$ cat src/rtl/mod_demod_pkg.sv
// Shared types and helpers for the multi-mode modulator/demodulator.
package mod_demod_pkg;

  // Widest phase slice tri_map() can fold; OUT_W must stay below this.
  localparam int unsigned TRI_MAX_W = 16;

  typedef enum logic [1:0] {
    MODE_ASK  = 2'b00,
    MODE_FSK  = 2'b01,
    MODE_BPSK = 2'b10,
    MODE_PWM  = 2'b11
  } mode_e;

  // Folds a (w+1)-bit phase slice into a w-bit unsigned triangle.
  function automatic logic [TRI_MAX_W-1:0] tri_map(input logic [TRI_MAX_W-1:0] p,
                                                   input int unsigned w);
    logic [TRI_MAX_W-1:0] mask;
    mask = TRI_MAX_W'((32'd1 << w) - 32'd1);
    return p[w[3:0]] ? (~p & mask) : (p & mask);
  endfunction

endpackage

$ cat src/rtl/bit_fifo.sv
// Single-bit FIFO with valid/ready push and a pop strobe; DEPTH must be a power of 2 (>= 2).
module bit_fifo #(
  parameter int unsigned DEPTH = 4
) (
  input  logic clk,
  input  logic rst,
  input  logic push_valid,
  input  logic push_bit,
  output logic push_ready,
  input  logic pop,
  output logic head,
  output logic empty,
  output logic full
);

  localparam int unsigned AW = $clog2(DEPTH);

  logic [DEPTH-1:0] mem;
  logic [AW:0]      wptr;
  logic [AW:0]      rptr;
  logic             do_push;
  logic             do_pop;

  assign empty      = (wptr == rptr);
  assign full       = (wptr[AW] != rptr[AW]) && (wptr[AW-1:0] == rptr[AW-1:0]);
  assign push_ready = !full;
  assign do_push    = push_valid && !full;
  assign do_pop     = pop && !empty;
  assign head       = mem[rptr[AW-1:0]];

  always_ff @(posedge clk or posedge rst) begin
    if (rst) begin
      mem  <= '0;
      wptr <= '0;
      rptr <= '0;
    end else begin
      if (do_push) begin
        mem[wptr[AW-1:0]] <= push_bit;
        wptr              <= wptr + 1'b1;
      end
      if (do_pop) begin
        rptr <= rptr + 1'b1;
      end
    end
  end

endmodule

$ cat src/rtl/mod_demod_core.sv
// ASK/FSK/BPSK/PWM modulator with a symbol-synchronous demodulator sharing one symbol timer.
// Optional bit-error counter enabled by defining MOD_DEMOD_ERRCNT_EN.
module mod_demod_core
  import mod_demod_pkg::*;
#(
  parameter int unsigned OUT_W   = 7,
  parameter int unsigned PHASE_W = 8,
  parameter int unsigned SYM_CYC = 16,
  parameter int unsigned DEPTH   = 4,
  parameter int unsigned F0_INC  = 16,
  parameter int unsigned F1_INC  = 64,
  parameter int unsigned FSK_THR = 3
) (
  input  logic             clk,
  input  logic             rst,
  input  logic [1:0]       sel,
  input  logic             in_valid,
  input  logic             in_bit,
  output logic             in_ready,
  output logic [OUT_W-1:0] mod_out,
  input  logic [OUT_W-1:0] demod_in,
  output logic             demod_bit,
  output logic             demod_valid,
  output logic             busy,
  output logic [7:0]       err_cnt
);

  localparam int unsigned CW = $clog2(SYM_CYC);
  localparam int unsigned NW = $clog2(SYM_CYC + 1);
  localparam logic [CW-1:0] LAST  = CW'(SYM_CYC - 1);
  localparam logic [CW-1:0] DUTY1 = CW'(3 * SYM_CYC / 4);
  localparam logic [CW-1:0] DUTY0 = CW'(SYM_CYC / 4);
  localparam logic [NW-1:0] HALF  = NW'(SYM_CYC / 2);
  localparam logic [NW-1:0] THR   = NW'(FSK_THR);

  // Transmit side
  logic [CW-1:0]      scnt;
  logic               boundary;
  logic [PHASE_W-1:0] phase;
  logic [PHASE_W-1:0] cur_phase;
  logic [PHASE_W-1:0] inc;
  mode_e              mode_q;
  mode_e              cur_mode;
  logic               data_q;
  logic               bit_q;
  logic               cur_data;
  logic               cur_bit;
  logic [OUT_W:0]     p;
  logic [OUT_W-1:0]   tri_val;
  logic [OUT_W-1:0]   sample;
  logic               fifo_head;
  logic               fifo_empty;
  logic               fifo_full;
  logic               fifo_ready;

  // Demodulator side, aligned with the sample currently on mod_out
  logic [CW-1:0]      d_scnt;
  mode_e              d_mode;
  logic               d_data;
  logic               d_ref;
  logic               win_start;
  logic               win_last;
  logic               m;
  logic [NW-1:0]      cnt;
  logic [NW-1:0]      base_cnt;
  logic [NW-1:0]      cnt_next;
  logic [OUT_W-1:0]   peak;
  logic [OUT_W-1:0]   base_peak;
  logic [OUT_W-1:0]   peak_next;
  logic               prev_m;
  logic               base_prev;
  logic               hit;
  logic               decision;

  assign boundary = (scnt == '0);

  bit_fifo #(
    .DEPTH(DEPTH)
  ) u_fifo (
    .clk       (clk),
    .rst       (rst),
    .push_valid(in_valid),
    .push_bit  (in_bit),
    .push_ready(fifo_ready),
    .pop       (boundary),
    .head      (fifo_head),
    .empty     (fifo_empty),
    .full      (fifo_full)
  );

  assign in_ready = fifo_ready;

  // At a boundary the new symbol's attributes come straight from the FIFO and sel.
  always_comb begin
    cur_data  = boundary ? !fifo_empty : data_q;
    cur_mode  = boundary ? mode_e'(sel) : mode_q;
    cur_bit   = boundary ? (fifo_head & !fifo_empty) : bit_q;
    cur_phase = boundary ? '0 : phase;
    inc       = (cur_mode == MODE_FSK && cur_bit) ? PHASE_W'(F1_INC) : PHASE_W'(F0_INC);
  end

  assign p       = cur_phase[PHASE_W-1 -: OUT_W+1];
  assign tri_val = OUT_W'(tri_map(TRI_MAX_W'(p), OUT_W));

  always_comb begin
    sample = '0;
    if (cur_data) begin
      unique case (cur_mode)
        MODE_ASK:  sample = cur_bit ? tri_val : (tri_val >> 2);
        MODE_FSK:  sample = tri_val;
        MODE_BPSK: sample = cur_bit ? tri_val : ~tri_val;
        MODE_PWM:  sample = (scnt < (cur_bit ? DUTY1 : DUTY0)) ? '1 : '0;
        default:   sample = '0;
      endcase
    end
  end

  always_ff @(posedge clk or posedge rst) begin
    if (rst) begin
      scnt    <= '0;
      phase   <= '0;
      mode_q  <= MODE_ASK;
      data_q  <= 1'b0;
      bit_q   <= 1'b0;
      mod_out <= '0;
      d_scnt  <= '0;
      d_mode  <= MODE_ASK;
      d_data  <= 1'b0;
      d_ref   <= 1'b0;
    end else begin
      scnt    <= (scnt == LAST) ? '0 : scnt + 1'b1;
      phase   <= cur_phase + inc;
      mode_q  <= cur_mode;
      data_q  <= cur_data;
      bit_q   <= cur_bit;
      mod_out <= sample;
      d_scnt  <= scnt;
      d_mode  <= cur_mode;
      d_data  <= cur_data;
      d_ref   <= tri_val[OUT_W-1];
    end
  end

  assign busy      = d_data;
  assign win_start = (d_scnt == '0);
  assign win_last  = (d_scnt == LAST);
  assign m         = demod_in[OUT_W-1];

  always_comb begin
    base_cnt  = win_start ? '0 : cnt;
    base_peak = win_start ? '0 : peak;
    base_prev = win_start ? 1'b0 : prev_m;
    case (d_mode)
      MODE_FSK:  hit = m & ~base_prev;
      MODE_BPSK: hit = (m == d_ref);
      default:   hit = m;
    endcase
    cnt_next  = base_cnt + NW'(hit);
    peak_next = (demod_in > base_peak) ? demod_in : base_peak;
    case (d_mode)
      MODE_ASK: decision = peak_next[OUT_W-1];
      MODE_FSK: decision = (cnt_next >= THR);
      default:  decision = (cnt_next > HALF);
    endcase
  end

  always_ff @(posedge clk or posedge rst) begin
    if (rst) begin
      cnt         <= '0;
      peak        <= '0;
      prev_m      <= 1'b0;
      demod_valid <= 1'b0;
      demod_bit   <= 1'b0;
    end else begin
      cnt         <= cnt_next;
      peak        <= peak_next;
      prev_m      <= m;
      demod_valid <= d_data && win_last;
      if (d_data && win_last) begin
        demod_bit <= decision;
      end
    end
  end

`ifdef MOD_DEMOD_ERRCNT_EN
  logic       d_bit;
  logic [7:0] err_q;

  always_ff @(posedge clk or posedge rst) begin
    if (rst) begin
      d_bit <= 1'b0;
      err_q <= '0;
    end else begin
      d_bit <= cur_bit;
      if (d_data && win_last && (decision != d_bit) && (err_q != 8'hff)) begin
        err_q <= err_q + 8'd1;
      end
    end
  end

  assign err_cnt = err_q;
`else
  assign err_cnt = 8'd0;
`endif

endmodule
$ cat config.mk
export PLATFORM = asap7
export DESIGN_NAME = mod_demod_core
export DESIGN_NICKNAME = d
export VERILOG_FILES = /design/src/rtl/mod_demod_pkg.sv /design/src/rtl/bit_fifo.sv /design/src/rtl/mod_demod_core.sv
export SDC_FILE = /design/constraint.sdc
export NUM_CORES = 1
export LEC_CHECK = 0
export ABC_AREA = 1
export BUFFER_PORTS_ARGS = -buffer_cell BUFx2_ASAP7_75t_R
export CAP_MARGIN = 20
export CORE_ASPECT_RATIO = 1.25
export CORE_MARGIN = 0.5
export CORE_UTILIZATION = 30
export CORNER = BC
export DETAILED_ROUTE_END_ITERATION = 7
export HOLD_SLACK_MARGIN = 2.0
export PLACE_DENSITY = 0.55
export SYNTH_ARGS = -nofsm -noshare
export SYNTH_HDL_FRONTEND = slang
export SYNTH_SLANG_ARGS = --single-unit
$ cat constraint.sdc
# times in ps, capacitances in fF
create_clock -name clk -period 280 [get_ports clk]
set_input_delay 14 -clock clk [delete_from_list [all_inputs] [get_ports clk]]
set_output_delay 14 -clock clk [all_outputs]
set_load 2 [all_outputs]
==> results of run 1 <==
==> per-layer routing <==
metal  vias to the layer above  track usage  routed length [µm]
M1                         944            -                   -
M2                        1227        0.101                 220
M3                          53        0.107                 314
M4                          21       0.0131                  24
M5                           0       0.0193                  19
M6                           0            0                   0
M7                           -            0                   0
==> metrics by stage <==
| stage | setup slack (ps) | power, mW |
|---|---|---|
| floorplan | 55.8 | 0.657 |
| global placement | 42.3 | 0.708 |
| detailed placement | 40.2 | 0.711 |
| CTS | 37.6 | 0.872 |
| global route | 28.8 | 0.898 |
| finish | 38.9 | 0.862 |
==> worst max-delay path by stage <==
stage | startpoint | to | slack, ps | cells after the start
2_1_floorplan | scnt[0]$_DFF_PP0_ | phase[7]$_DFF_PP0_ | 56 | 11
6_report | d_mode[1]$_DFF_PP0_ | demod_bit$_DFFE_PP0P_ | 39 | 11
3_3_place_gp | d_mode[1]$_DFF_PP0_ | demod_bit$_DFFE_PP0P_ | 42 | 11
4_1_cts | d_mode[1]$_DFF_PP0_ | demod_bit$_DFFE_PP0P_ | 38 | 11
3_5_place_dp | d_mode[1]$_DFF_PP0_ | demod_bit$_DFFE_PP0P_ | 40 | 11
5_1_grt | d_mode[1]$_DFF_PP0_ | demod_bit$_DFFE_PP0P_ | 29 | 11
==> layout make-up <==
| cell class | count | area, µm² |
|---|---|---|
| clock buffer | 7 | 0.860 |
| clock inverter | 1 | 0.0875 |
| fill | 655 | 82.9 |
| inverter | 53 | 2.51 |
| multi-input combinational | 167 | 18.6 |
| sequential | 47 | 17.8 |
| tap | 94 | 2.74 |
| tie | 55 | 2.41 |
| timing repair buffer | 30 | 2.23 |
==> sequential cells by signal, summed over array words and instances, names as in the netlist, 2 cells and up <==
| name | count |
|---|---|
| mod_out | 7 |
| scnt | 4 |
| d_scnt | 4 |
| d_mode | 2 |
| cnt | 5 |
| u_fifo.rptr | 3 |
| u_fifo.mem | 4 |
| phase | 8 |
| u_fifo.wptr | 3 |
==> what timing repair did <==
| action | CTS | global route |
|---|---|---|
| endpoints found under the hold margin | 14 | 0 |
| setup buffers | 0 | 0 |
| hold buffers | 10 | 0 |
==> Yosys cell counts <==
library cell and n:
XNOR2x2 11, AO21x1 12, BUFx2 8, INVx5 1, OAI21x1 15, AOI21x1 16, NAND2x2 2, BUFx6f 2
XOR2x1 1, NOR2x2 2, INVx4 2, NAND3x1 3, TIEHIx1 1, NOR3x1 1, TIELOx1 1, OA21x2 8
OR5x1 1, OAI22x1 2, NAND2x1 38, NOR2x1 23, AND2x2 10, BUFx3 1, DFFASRHQNx1 47, XOR2x2 14
AND4x1 1, INVx2 3, AND3x1 5, INVx1 47, NAND3x2 2
==> power breakdown <==
group / internal (mW) / switching, mW / total, mW
clock: 0.0772 / 0.0819 / 0.159
combinational: 0.171 / 0.181 / 0.351
sequential: 0.306 / 0.0460 / 0.352
total: 0.554 / 0.309 / 0.862
==> worst register-to-register path: cells and delay by family (launching register included) <==
family,cells,stage delay [ps]
DFF,1,67
AOI/OAI and AO/OA,4,56
and+or+nand+nor,3,43
xor gates and xnor gates,1,32
buffers and inverters,3,31
==> logic make-up (layout without fill, tap and decap cells) <==
group,Yosys count,in the layout,share of synthesized area
buffers and inverters,64,91,0.0867
XOR/XNOR,26,26,0.105
other,2,55,0.00219
flip-flops,47,47,0.445
AND/OR/NAND/NOR,88,88,0.217
AO/OA/AOI/OAI,53,53,0.144
==> run_results.csv, run 1 <==
group,metric,value,unit
status,status,"completed",
cells_and_area,diodes,0,
sta,final.setup.tns,0,ps
routing,via_count,2245,
critical_path,cpPeakStageDelay,67,ps
synth,synth.top_cell.area_share,0.445,
placed_design,dp_hpwl,461,µm
critical_path,rrSetupSlack,39,ps
critical_path,cp-start-kind,"flop",
sta,holdWs,6.94,ps
critical_path,critPathMaxFanout,5,
sta,period_share,0.861,
cts,h-tree-depth,2,
hold_path,min_path_type,"in2async",
cts,cts_tree,"built",
critical_path,slowest_stage,"DFFASRHQNx1",
synth,yosysWarningCount,1,
floorplan,die_area,158,µm²
routing,viasPerCell,4.94,
cts,cts_buffer_depth,2,
synth,syn_inst,280,
critical_path,path_delay_family,"flip-flops",
floorplan,core_area,130,µm²
routing,drc,0,
sta,setup_violations,0,
synth,syn_area_per_cell,0.143,µm²
grt,track_usage,0.0497,
cts,clock_sinks,47,
cells_and_area,fin_area,47.3,µm²
critical_path,crit_buf_inv,3,
placed_design,dp.cells,436,
routing,drt_iter0_drc,39,
power_and_ir_drop,power_density,18200,nW/µm²
critical_path,crit_chain,"INVx4 -> NOR2x1 -> INVx2 -> OAI21x1 -> AOI21x1 -> NAND3x2 -> XOR2x2 -> INVx1 -> AOI21x1 -> OAI21x1 -> NAND2x1",
cts,cts_buffers,5,
floorplan,dieWidth,11.3,µm
cells_and_area,fin_cells,454,
sta,worst_pin_slew,115,ps
placed_design,port_buffers,17,
placed_design,placed_cell_area,45.6,µm²
critical_path,r2r_cells,11,
critical_path,r2r-end,"demod_bit$_DFFE_PP0P_",
floorplan,initial_core_util,0.307,
critical_path,worstSetupEndpointType,"flop",
critical_path,crit_arrival,272,ps
synth,ys_seq_area_frac,0.445,
cts,postCtsResizedCells,0,
critical_path,required,311,ps
cells_and_area,mostFrequentLayoutCells,"INVx1 (47), DFFASRHQNx1 (47), TIEHIx1 (47)",
sta,layout_min_cycle_time,241,ps
power_and_ir_drop,ir_drop,3.81,mV
synth,synthTopCellsByArea,"DFFASRHQNx1 (45%), NAND2x1 (8.3%), XOR2x2 (5.6%)",
job,drv_cap,0,
sta,fin_skew,3.13,ps
critical_path,timing.rr.start,"d_mode[1]$_DFF_PP0_",
sta,max_slew_margin,0.640,
sta,hold_violations,0,
synth,yosys.area.top_type,"DFFASRHQNx1",
cells_and_area,drive_above_1_share,0.258,
cells_and_area,utilization,0.363,
placed_design,place_congestion,0.508,
critical_path,critical_path_class,"reg2reg",
routing,drt-wirelength-per-cell,1.28,µm
power_and_ir_drop,cellLeakagePower,22.9,nW
grt,grt_max_degree,48,
sta,fmax,4150,MHz
cells_and_area,area_delta_synth_final,18.2,%
cts,worstSkewPairLatency,44,ps
synth,netlist_area,40.0,µm²
grt,gr-total-overflow,0,
sta,rsz0062_at_grt,"false",
floorplan,row_count,47,
grt,grt_pass1_wl,990,µm
routing,dr.pass1.iters,2,
sta,slew_viol_final,0,
synth,synthDistinctLibCells,29,
floorplan,ioPinCount,32,
cells_and_area,fin_nets,372,
synth,ys_seq_elements,47,
cts,clk_pin_slew,20,ps
routing,ant_nets,0,
grt,grt_pass1_vias,2258,
cts,root_buffer,"BUFx4",
routing,totalWireLength,579,µm
floorplan,die_h,13.9,µm
(Power assumes the default switching activity.)
==> run 2, diff against run 1 <==
--- a/config.mk
+++ b/config.mk
@@ -10,11 +10,13 @@
 export CAP_MARGIN = 20
 export CORE_ASPECT_RATIO = 1.25
 export CORE_MARGIN = 0.5
-export CORE_UTILIZATION = 30
+export CORE_UTILIZATION = 40
 export CORNER = BC
 export DETAILED_ROUTE_END_ITERATION = 7
 export HOLD_SLACK_MARGIN = 2.0
-export PLACE_DENSITY = 0.55
+export PLACE_DENSITY = 0.69
 export SYNTH_ARGS = -nofsm -noshare
 export SYNTH_HDL_FRONTEND = slang
+export SYNTH_HIERARCHICAL = 1
+export SYNTH_MINIMUM_KEEP_SIZE = 0
 export SYNTH_SLANG_ARGS = --single-unit
==> constraint.sdc (replaced) <==
# times in ps, capacitances in fF
create_clock -name clk -period 220 [get_ports clk]
set_input_delay 11 -clock clk [delete_from_list [all_inputs] [get_ports clk]]
set_output_delay 11 -clock clk [all_outputs]
set_load 2 [all_outputs]
==> run_results.csv, run 2 <==
group,metric,value,unit
routing,via_count,2639,
status,status,"finished, violations left",
critical_path,cpPeakStageDelay,57,ps
placed_design,placed_cell_area,50.5,µm²
hold_path,min_path_type,"in2async",
sta,max_slew_margin,0.736,
critical_path,slowest_stage,"DFFASRHQNx1",
routing,ant_nets,0,
cts,cts_buffers,5,
floorplan,core_area,108,µm²
routing,drt_iter0_drc,37,
cts,h-tree-depth,2,
sta,slew_viol_final,0,
synth,yosys.area.top_type,"DFFASRHQNx1",
synth,ys_seq_area_frac,0.409,
synth,synth_async_sr_flop_share,1.00,
sta,layout_min_cycle_time,220,ps
synth,synthFlopType,"DFFASRHQNx1",
status,violations,"setup timing",
cells_and_area,area_delta_synth_final,21.9,%
sta,fin_skew,2.81,ps
critical_path,critPathMaxFanout,7,
synth,netlist_area,43.5,µm²
routing,route.m4.wl,22,µm
synth,yosysWarningCount,33,
cells_and_area,fin_nets,434,
cts,root_buffer,"BUFx4",
sta,worst_pin_slew,84.6,ps
cells_and_area,diodes,0,
cells_and_area,regMostFlops,"phase",
cells_and_area,largest_reg_flops,8,
floorplan,die_h,12.7,µm
floorplan,dieWidth,10.3,µm
synth,synth.top_cells.by_count,"INVx1 (54), DFFASRHQNx1 (47), NOR2x1 (30)",
cells_and_area,nFillCells,570,
power_and_ir_drop,power,1.38,mW
synth,synthDistinctLibCells,31,
cts,clock_sinks,47,
cts,cts_buffer_depth,2,
synth,yosysMostFrequentCell,"INVx1",
synth,synth.top_cell.area_share,0.409,
power_and_ir_drop,cellLeakagePower,27.5,nW
sta,finalWorstSetupSlack,-0.471,ps
grt,grt_pass1_wl,1.12,mm
critical_path,required,249,ps
routing,viasPerCell,5.21,
routing,m2_length,227,µm
routing,dr.pass1.iters,4,
cells_and_area,mostFrequentLayoutCells,"INVx1 (54), DFFASRHQNx1 (47), TIEHIx1 (47)",
routing,wl_m3,360,µm
grt,grt_pass1_vias,2692,
critical_path,crit_arrival,249,ps
critical_path,cp-start-kind,"flop",
grt,gr-total-overflow,0,
grt,track_usage,0.0640,
synth,syn_area_per_cell,0.139,µm²
grt,grt_max_degree,38,
cells_and_area,fin_area,53.1,µm²
placed_design,place_congestion,0.530,
cts,clk_pin_slew,20,ps
cts,cts_tree,"built",
critical_path,worst_path_most_repeated_cell,"AO21x1",
critical_path,critical_path_class,"reg2reg",
cells_and_area,utilization,0.492,
synth,syn_inst,314,
routing,drt-wirelength-per-cell,1.23,µm
floorplan,die_area,131,µm²
cells_and_area,top_regs,"phase x8, mod_out x7, cnt x5",
sta,fmax,4540,MHz
synth,ys_seq_elements,47,
placed_design,port_buffers,17,
sta,rsz0062_at_grt,"true",
cts,worstSkewPairLatency,43,ps
floorplan,initial_core_util,0.404,
cells_and_area,final_common_cell,"INVx1",
floorplan,row_count,43,
cells_and_area,drive_above_1_share,0.318,
sta,hold_violations,0,
routing,totalWireLength,624,µm
sta,period_share,1.00,
routing,drc,0,
power_and_ir_drop,power_density,25900,nW/µm²
job,drv_cap,0,
critical_path,worstSetupEndpointType,"flop",
synth,synthTopCellsByArea,"DFFASRHQNx1 (41%), OAI21x1 (6.4%), NOR2x1 (6.0%)",
critical_path,crit_chain,"INVx1 -> AO21x1 -> AO21x1 -> AND2x2 -> AOI22x1 -> BUFx6f -> AND2x4 -> OA21x2 -> NOR2x1 -> AOI21x1",
sta,setup_violations,1,
placed_design,dp_hpwl,499,µm
floorplan,ioPinCount,32,
power_and_ir_drop,ir_drop,7.35,mV
## run 2: kinds of logic after synthesis
logic type	count (synthesis)	synth area share
other	3	0.00302
AOI/OAI and AO/OA	66	0.164
and+or+nand+nor	95	0.228
DFF	47	0.409
buffers and inverters	78	0.102
xor gates and xnor gates	25	0.0941
## run 2: per-layer routing
layer | share of wire | up-vias | track usage
M6 | 0 | 0 | 0
M1 | - | 1087 | -
M3 | 0.58 | 52 | 0.147
M5 | 0.022 | 0 | 0.0186
M7 | 0 | - | 0
M2 | 0.36 | 1481 | 0.127
M4 | 0.035 | 19 | 0.0152
## run 2: what timing repair did
| action | CTS | global route |
|---|---|---|
| gates resized for setup | 0 | 2 |
| endpoints found under the hold margin | 57 | 0 |
| setup endpoints to repair | 1 | 9 |
| hold buffers | 13 | 0 |
| setup buffers | 0 | 6 |
| pin swaps | 3 | 13 |
## run 2: final cells by class
cell class,count,area (µm²),share of cell area
Timing Repair Buffer,62,5.10,0.0962
Tap cell,86,2.51,0.0473
Multi-Input combinational cell,186,21.3,0.401
Inverter,64,3.03,0.0572
Tie cell,55,2.41,0.0453
Sequential cell,47,17.8,0.336
Clock buffer,7,0.919,0.0173
## run 2: through the flow
step                      setup slack [ps]  hold slack [ps]  TNS [ps]  cells
after floorplan                      -1.14             1.03     -1.14    366
after global placement                4.44             17.1         0    481
after detailed placement              1.99             17.2         0    481
after CTS                            -1.07             4.38     -1.56    501
after global routing                 -7.97             5.82     -37.3    507
final                               -0.471             3.59    -0.471    507
## run 2: critical path: cells and delay by family, from the launching register on
| family | cells | cell delay (ps) |
|---|---|---|
| AOI/OAI and AO/OA | 5 | 74 |
| DFF | 1 | 57 |
| and+or+nand+nor | 3 | 40 |
| buffers and inverters | 2 | 32 |
## run 2: final timing paths
check	start	endpoint	slack, ps	cells past startpoint
max	u_fifo/rptr[0]$_DFFE_PP0P_	mod_out[2]$_DFF_PP0_	-0.5	10
min reg2reg	phase[0]$_DFF_PP0_	phase[0]$_DFF_PP0_	39	1
min	rst	u_fifo/mem[3]$_DFFE_PP0P_	4	4
max in group asynchronous	rst	mod_out[2]$_DFF_PP0_	191	4
min in group clk	in_valid	u_fifo/wptr[2]$_DFFE_PP0P_	6	5
max reg2reg	u_fifo/rptr[0]$_DFFE_PP0P_	mod_out[2]$_DFF_PP0_	-0.5	10
## run 2: report_power, final
part | switching [mW] | internal, mW | total [mW]
logic | 0.387 | 0.346 | 0.733
registers | 0.0491 | 0.390 | 0.439
clock network | 0.0983 | 0.106 | 0.204
total | 0.534 | 0.842 | 1.38
==> run 3, diff against run 2 <==
--- a/config.mk
+++ b/config.mk
@@ -20,3 +20,4 @@
 export SYNTH_HIERARCHICAL = 1
 export SYNTH_MINIMUM_KEEP_SIZE = 0
 export SYNTH_SLANG_ARGS = --single-unit
+export TNS_END_PERCENT = 5
==> constraint.sdc (replaced) <==
# times in ps, capacitances in fF
create_clock -name clk -period 220 [get_ports clk]
set_input_delay 11 -clock clk [delete_from_list [all_inputs] [get_ports clk]]
set_output_delay 11 -clock clk [all_outputs]
set_load 10 [all_outputs]
==> run_results.csv, run 3 (synthesis gave the netlist of run 2 again) <==
group,metric,value,unit
routing,totalWireLength,602,µm
placed_design,placed_cell_area,50.5,µm²
status,status,"finished, violations left",
sta,period_share,1.00,
placed_design,dp_slack,3.03,ps
critical_path,critical_path_class,"reg2reg",
grt,grt_pass1_vias,2616,
cells_and_area,regMostFlops,"phase",
cts,clk_pin_slew,19,ps
critical_path,critPathMaxFanout,4,
grt,track_usage,0.0637,
cells_and_area,drive_above_1_share,0.326,
cells_and_area,fin_area,53.2,µm²
cells_and_area,mostFrequentLayoutCells,"INVx1 (53), DFFASRHQNx1 (47), TIEHIx1 (47)",
job,drv_cap,0,
floorplan,core_area,108,µm²
cells_and_area,fin_nets,436,
grt,grt_max_degree,38,
cells_and_area,diodes,0,
critical_path,required,250,ps
cts,clock_sinks,47,
status,violations,"setup timing",
power_and_ir_drop,ir_drop,8.39,mV
routing,wl_m3,348,µm
sta,rsz0062_at_grt,"true",
grt,grt_pass1_wl,1.10,mm
floorplan,row_count,43,
routing,dr.pass1.iters,3,
hold_path,min_path_type,"in2async",
cells_and_area,largest_reg_flops,8,
sta,worst_pin_slew,86.2,ps
grt,gr-total-overflow,0,
cts,cts_buffer_depth,2,
sta,layout_min_cycle_time,221,ps
power_and_ir_drop,cellLeakagePower,27.8,nW
routing,ant_nets,0,
routing,drt_iter0_drc,26,
floorplan,ioPinCount,32,
critical_path,cp-start-kind,"flop",
routing,drt-wirelength-per-cell,1.18,µm
placed_design,dp_hpwl,486,µm
routing,route.m4.wl,27,µm
sta,fin_skew,3.41,ps
routing,m2_length,209,µm
floorplan,die_area,131,µm²
floorplan,dieWidth,10.3,µm
sta,final.setup.tns,-0.675,ps
placed_design,place_congestion,0.528,
cts,root_buffer,"BUFx4",
sta,hold_violations,0,
sta,fmax,4530,MHz
routing,via_count,2559,
routing,drc,0,
critical_path,crit_arrival,250,ps
sta,setup_violations,1,
placed_design,port_buffers,17,
cts,h-tree-depth,2,
cells_and_area,area_delta_synth_final,22.3,%
cts,cts_buffers,5,
cells_and_area,final_common_cell,"INVx1",
sta,max_slew_margin,0.731,
critical_path,r2r_cells,10,
cells_and_area,nFillCells,551,
routing,viasPerCell,5.03,
floorplan,initial_core_util,0.404,
cts,worstSkewPairLatency,43,ps
power_and_ir_drop,power_density,27900,nW/µm²
critical_path,worstSetupEndpointType,"flop",
floorplan,die_h,12.7,µm
sta,slew_viol_final,0,
cells_and_area,top_regs,"phase x8, mod_out x7, cnt x5",
sta,finalWorstSetupSlack,-0.675,ps
cts,cts_tree,"built",
[run 3: changes by cell type in the layout (fill, tap and decap cells not counted)]
cell / previous run / this run
INVx2: 6 / 7
AND2x4: 1 / 0
BUFx3: 30 / 32
NAND2x1: 29 / 28
INVx1: 54 / 53
NAND2x2: 8 / 9
AND2x2: 8 / 9
[run 3: metal layers]
layer	vias to the layer above	global-route usage	part of all wire
M5	0	0.0217	0.027
M3	66	0.145	0.58
M2	1379	0.124	0.35
M4	19	0.0158	0.045
M1	1095	-	-
M7	-	0	0
M6	0	0	0
[run 3: final timing paths]
| check | slack, ps | start | endpoint |
|---|---|---|---|
| max | -0.7 | d_mode[1]$_DFF_PP0_ | demod_bit$_DFFE_PP0P_ |
| min | 4 | rst | u_fifo/mem[3]$_DFFE_PP0P_ |
| max reg2reg | -0.7 | d_mode[1]$_DFF_PP0_ | demod_bit$_DFFE_PP0P_ |
| min reg2reg | 39 | phase[0]$_DFF_PP0_ | phase[0]$_DFF_PP0_ |
| max in group asynchronous | 191 | rst | mod_out[0]$_DFF_PP0_ |
| min in group clk | 6 | in_valid | u_fifo/wptr[2]$_DFFE_PP0P_ |
[run 3: final cells by class]
cell class / count / area, µm² / area share
repair buffers: 64 / 5.28 / 0.0991
tie cells: 55 / 2.41 / 0.0452
clock buffers: 7 / 0.919 / 0.0173
well taps: 86 / 2.51 / 0.0471
inverters: 64 / 3.05 / 0.0572
flip-flops and latches: 47 / 17.8 / 0.335
multi-input cells: 186 / 21.3 / 0.400
[run 3: what timing repair did]
item                                   4_1_cts  5_1_grt
endpoints found under the hold margin       57        0
resized for setup                            0        3
setup buffers                                1        7
pin swaps                                    0       11
hold buffers                                13        0
setup endpoints to repair                    1        7
[run 3: report_power, final]
| group | total, mW | internal [mW] | switching, mW |
|---|---|---|---|
| clock | 0.202 | 0.106 | 0.0966 |
| sequential | 0.438 | 0.390 | 0.0480 |
| combinational | 0.846 | 0.343 | 0.503 |
| total | 1.49 | 0.839 | 0.648 |
[run 3: metrics by stage]
| step | std cells | power (mW) | hold slack [ps] | util |
|---|---|---|---|---|
| after floorplan | 366 | 1.16 | 1.03 | - |
| after global placement | 481 | 1.28 | 17.1 | 0.469 |
| after detailed placement | 481 | 1.28 | 17.2 | 0.469 |
| after CTS | 502 | 1.50 | 3.50 | 0.487 |
| after global routing | 509 | 1.54 | 3.94 | 0.494 |
| final | 509 | 1.49 | 3.61 | 0.494 |
[run 3: critical path, stage by stage (launching register included)]
cell and delay [ps]:
DFFASRHQNx1 57, BUFx3 19, NOR3x1 10, OAI21x1 14, AOI21x1 15, NAND3x2 20
XOR2x2 33, NAND2x1 8, NAND2x1 11, OAI21x1 10, NAND2x2 8
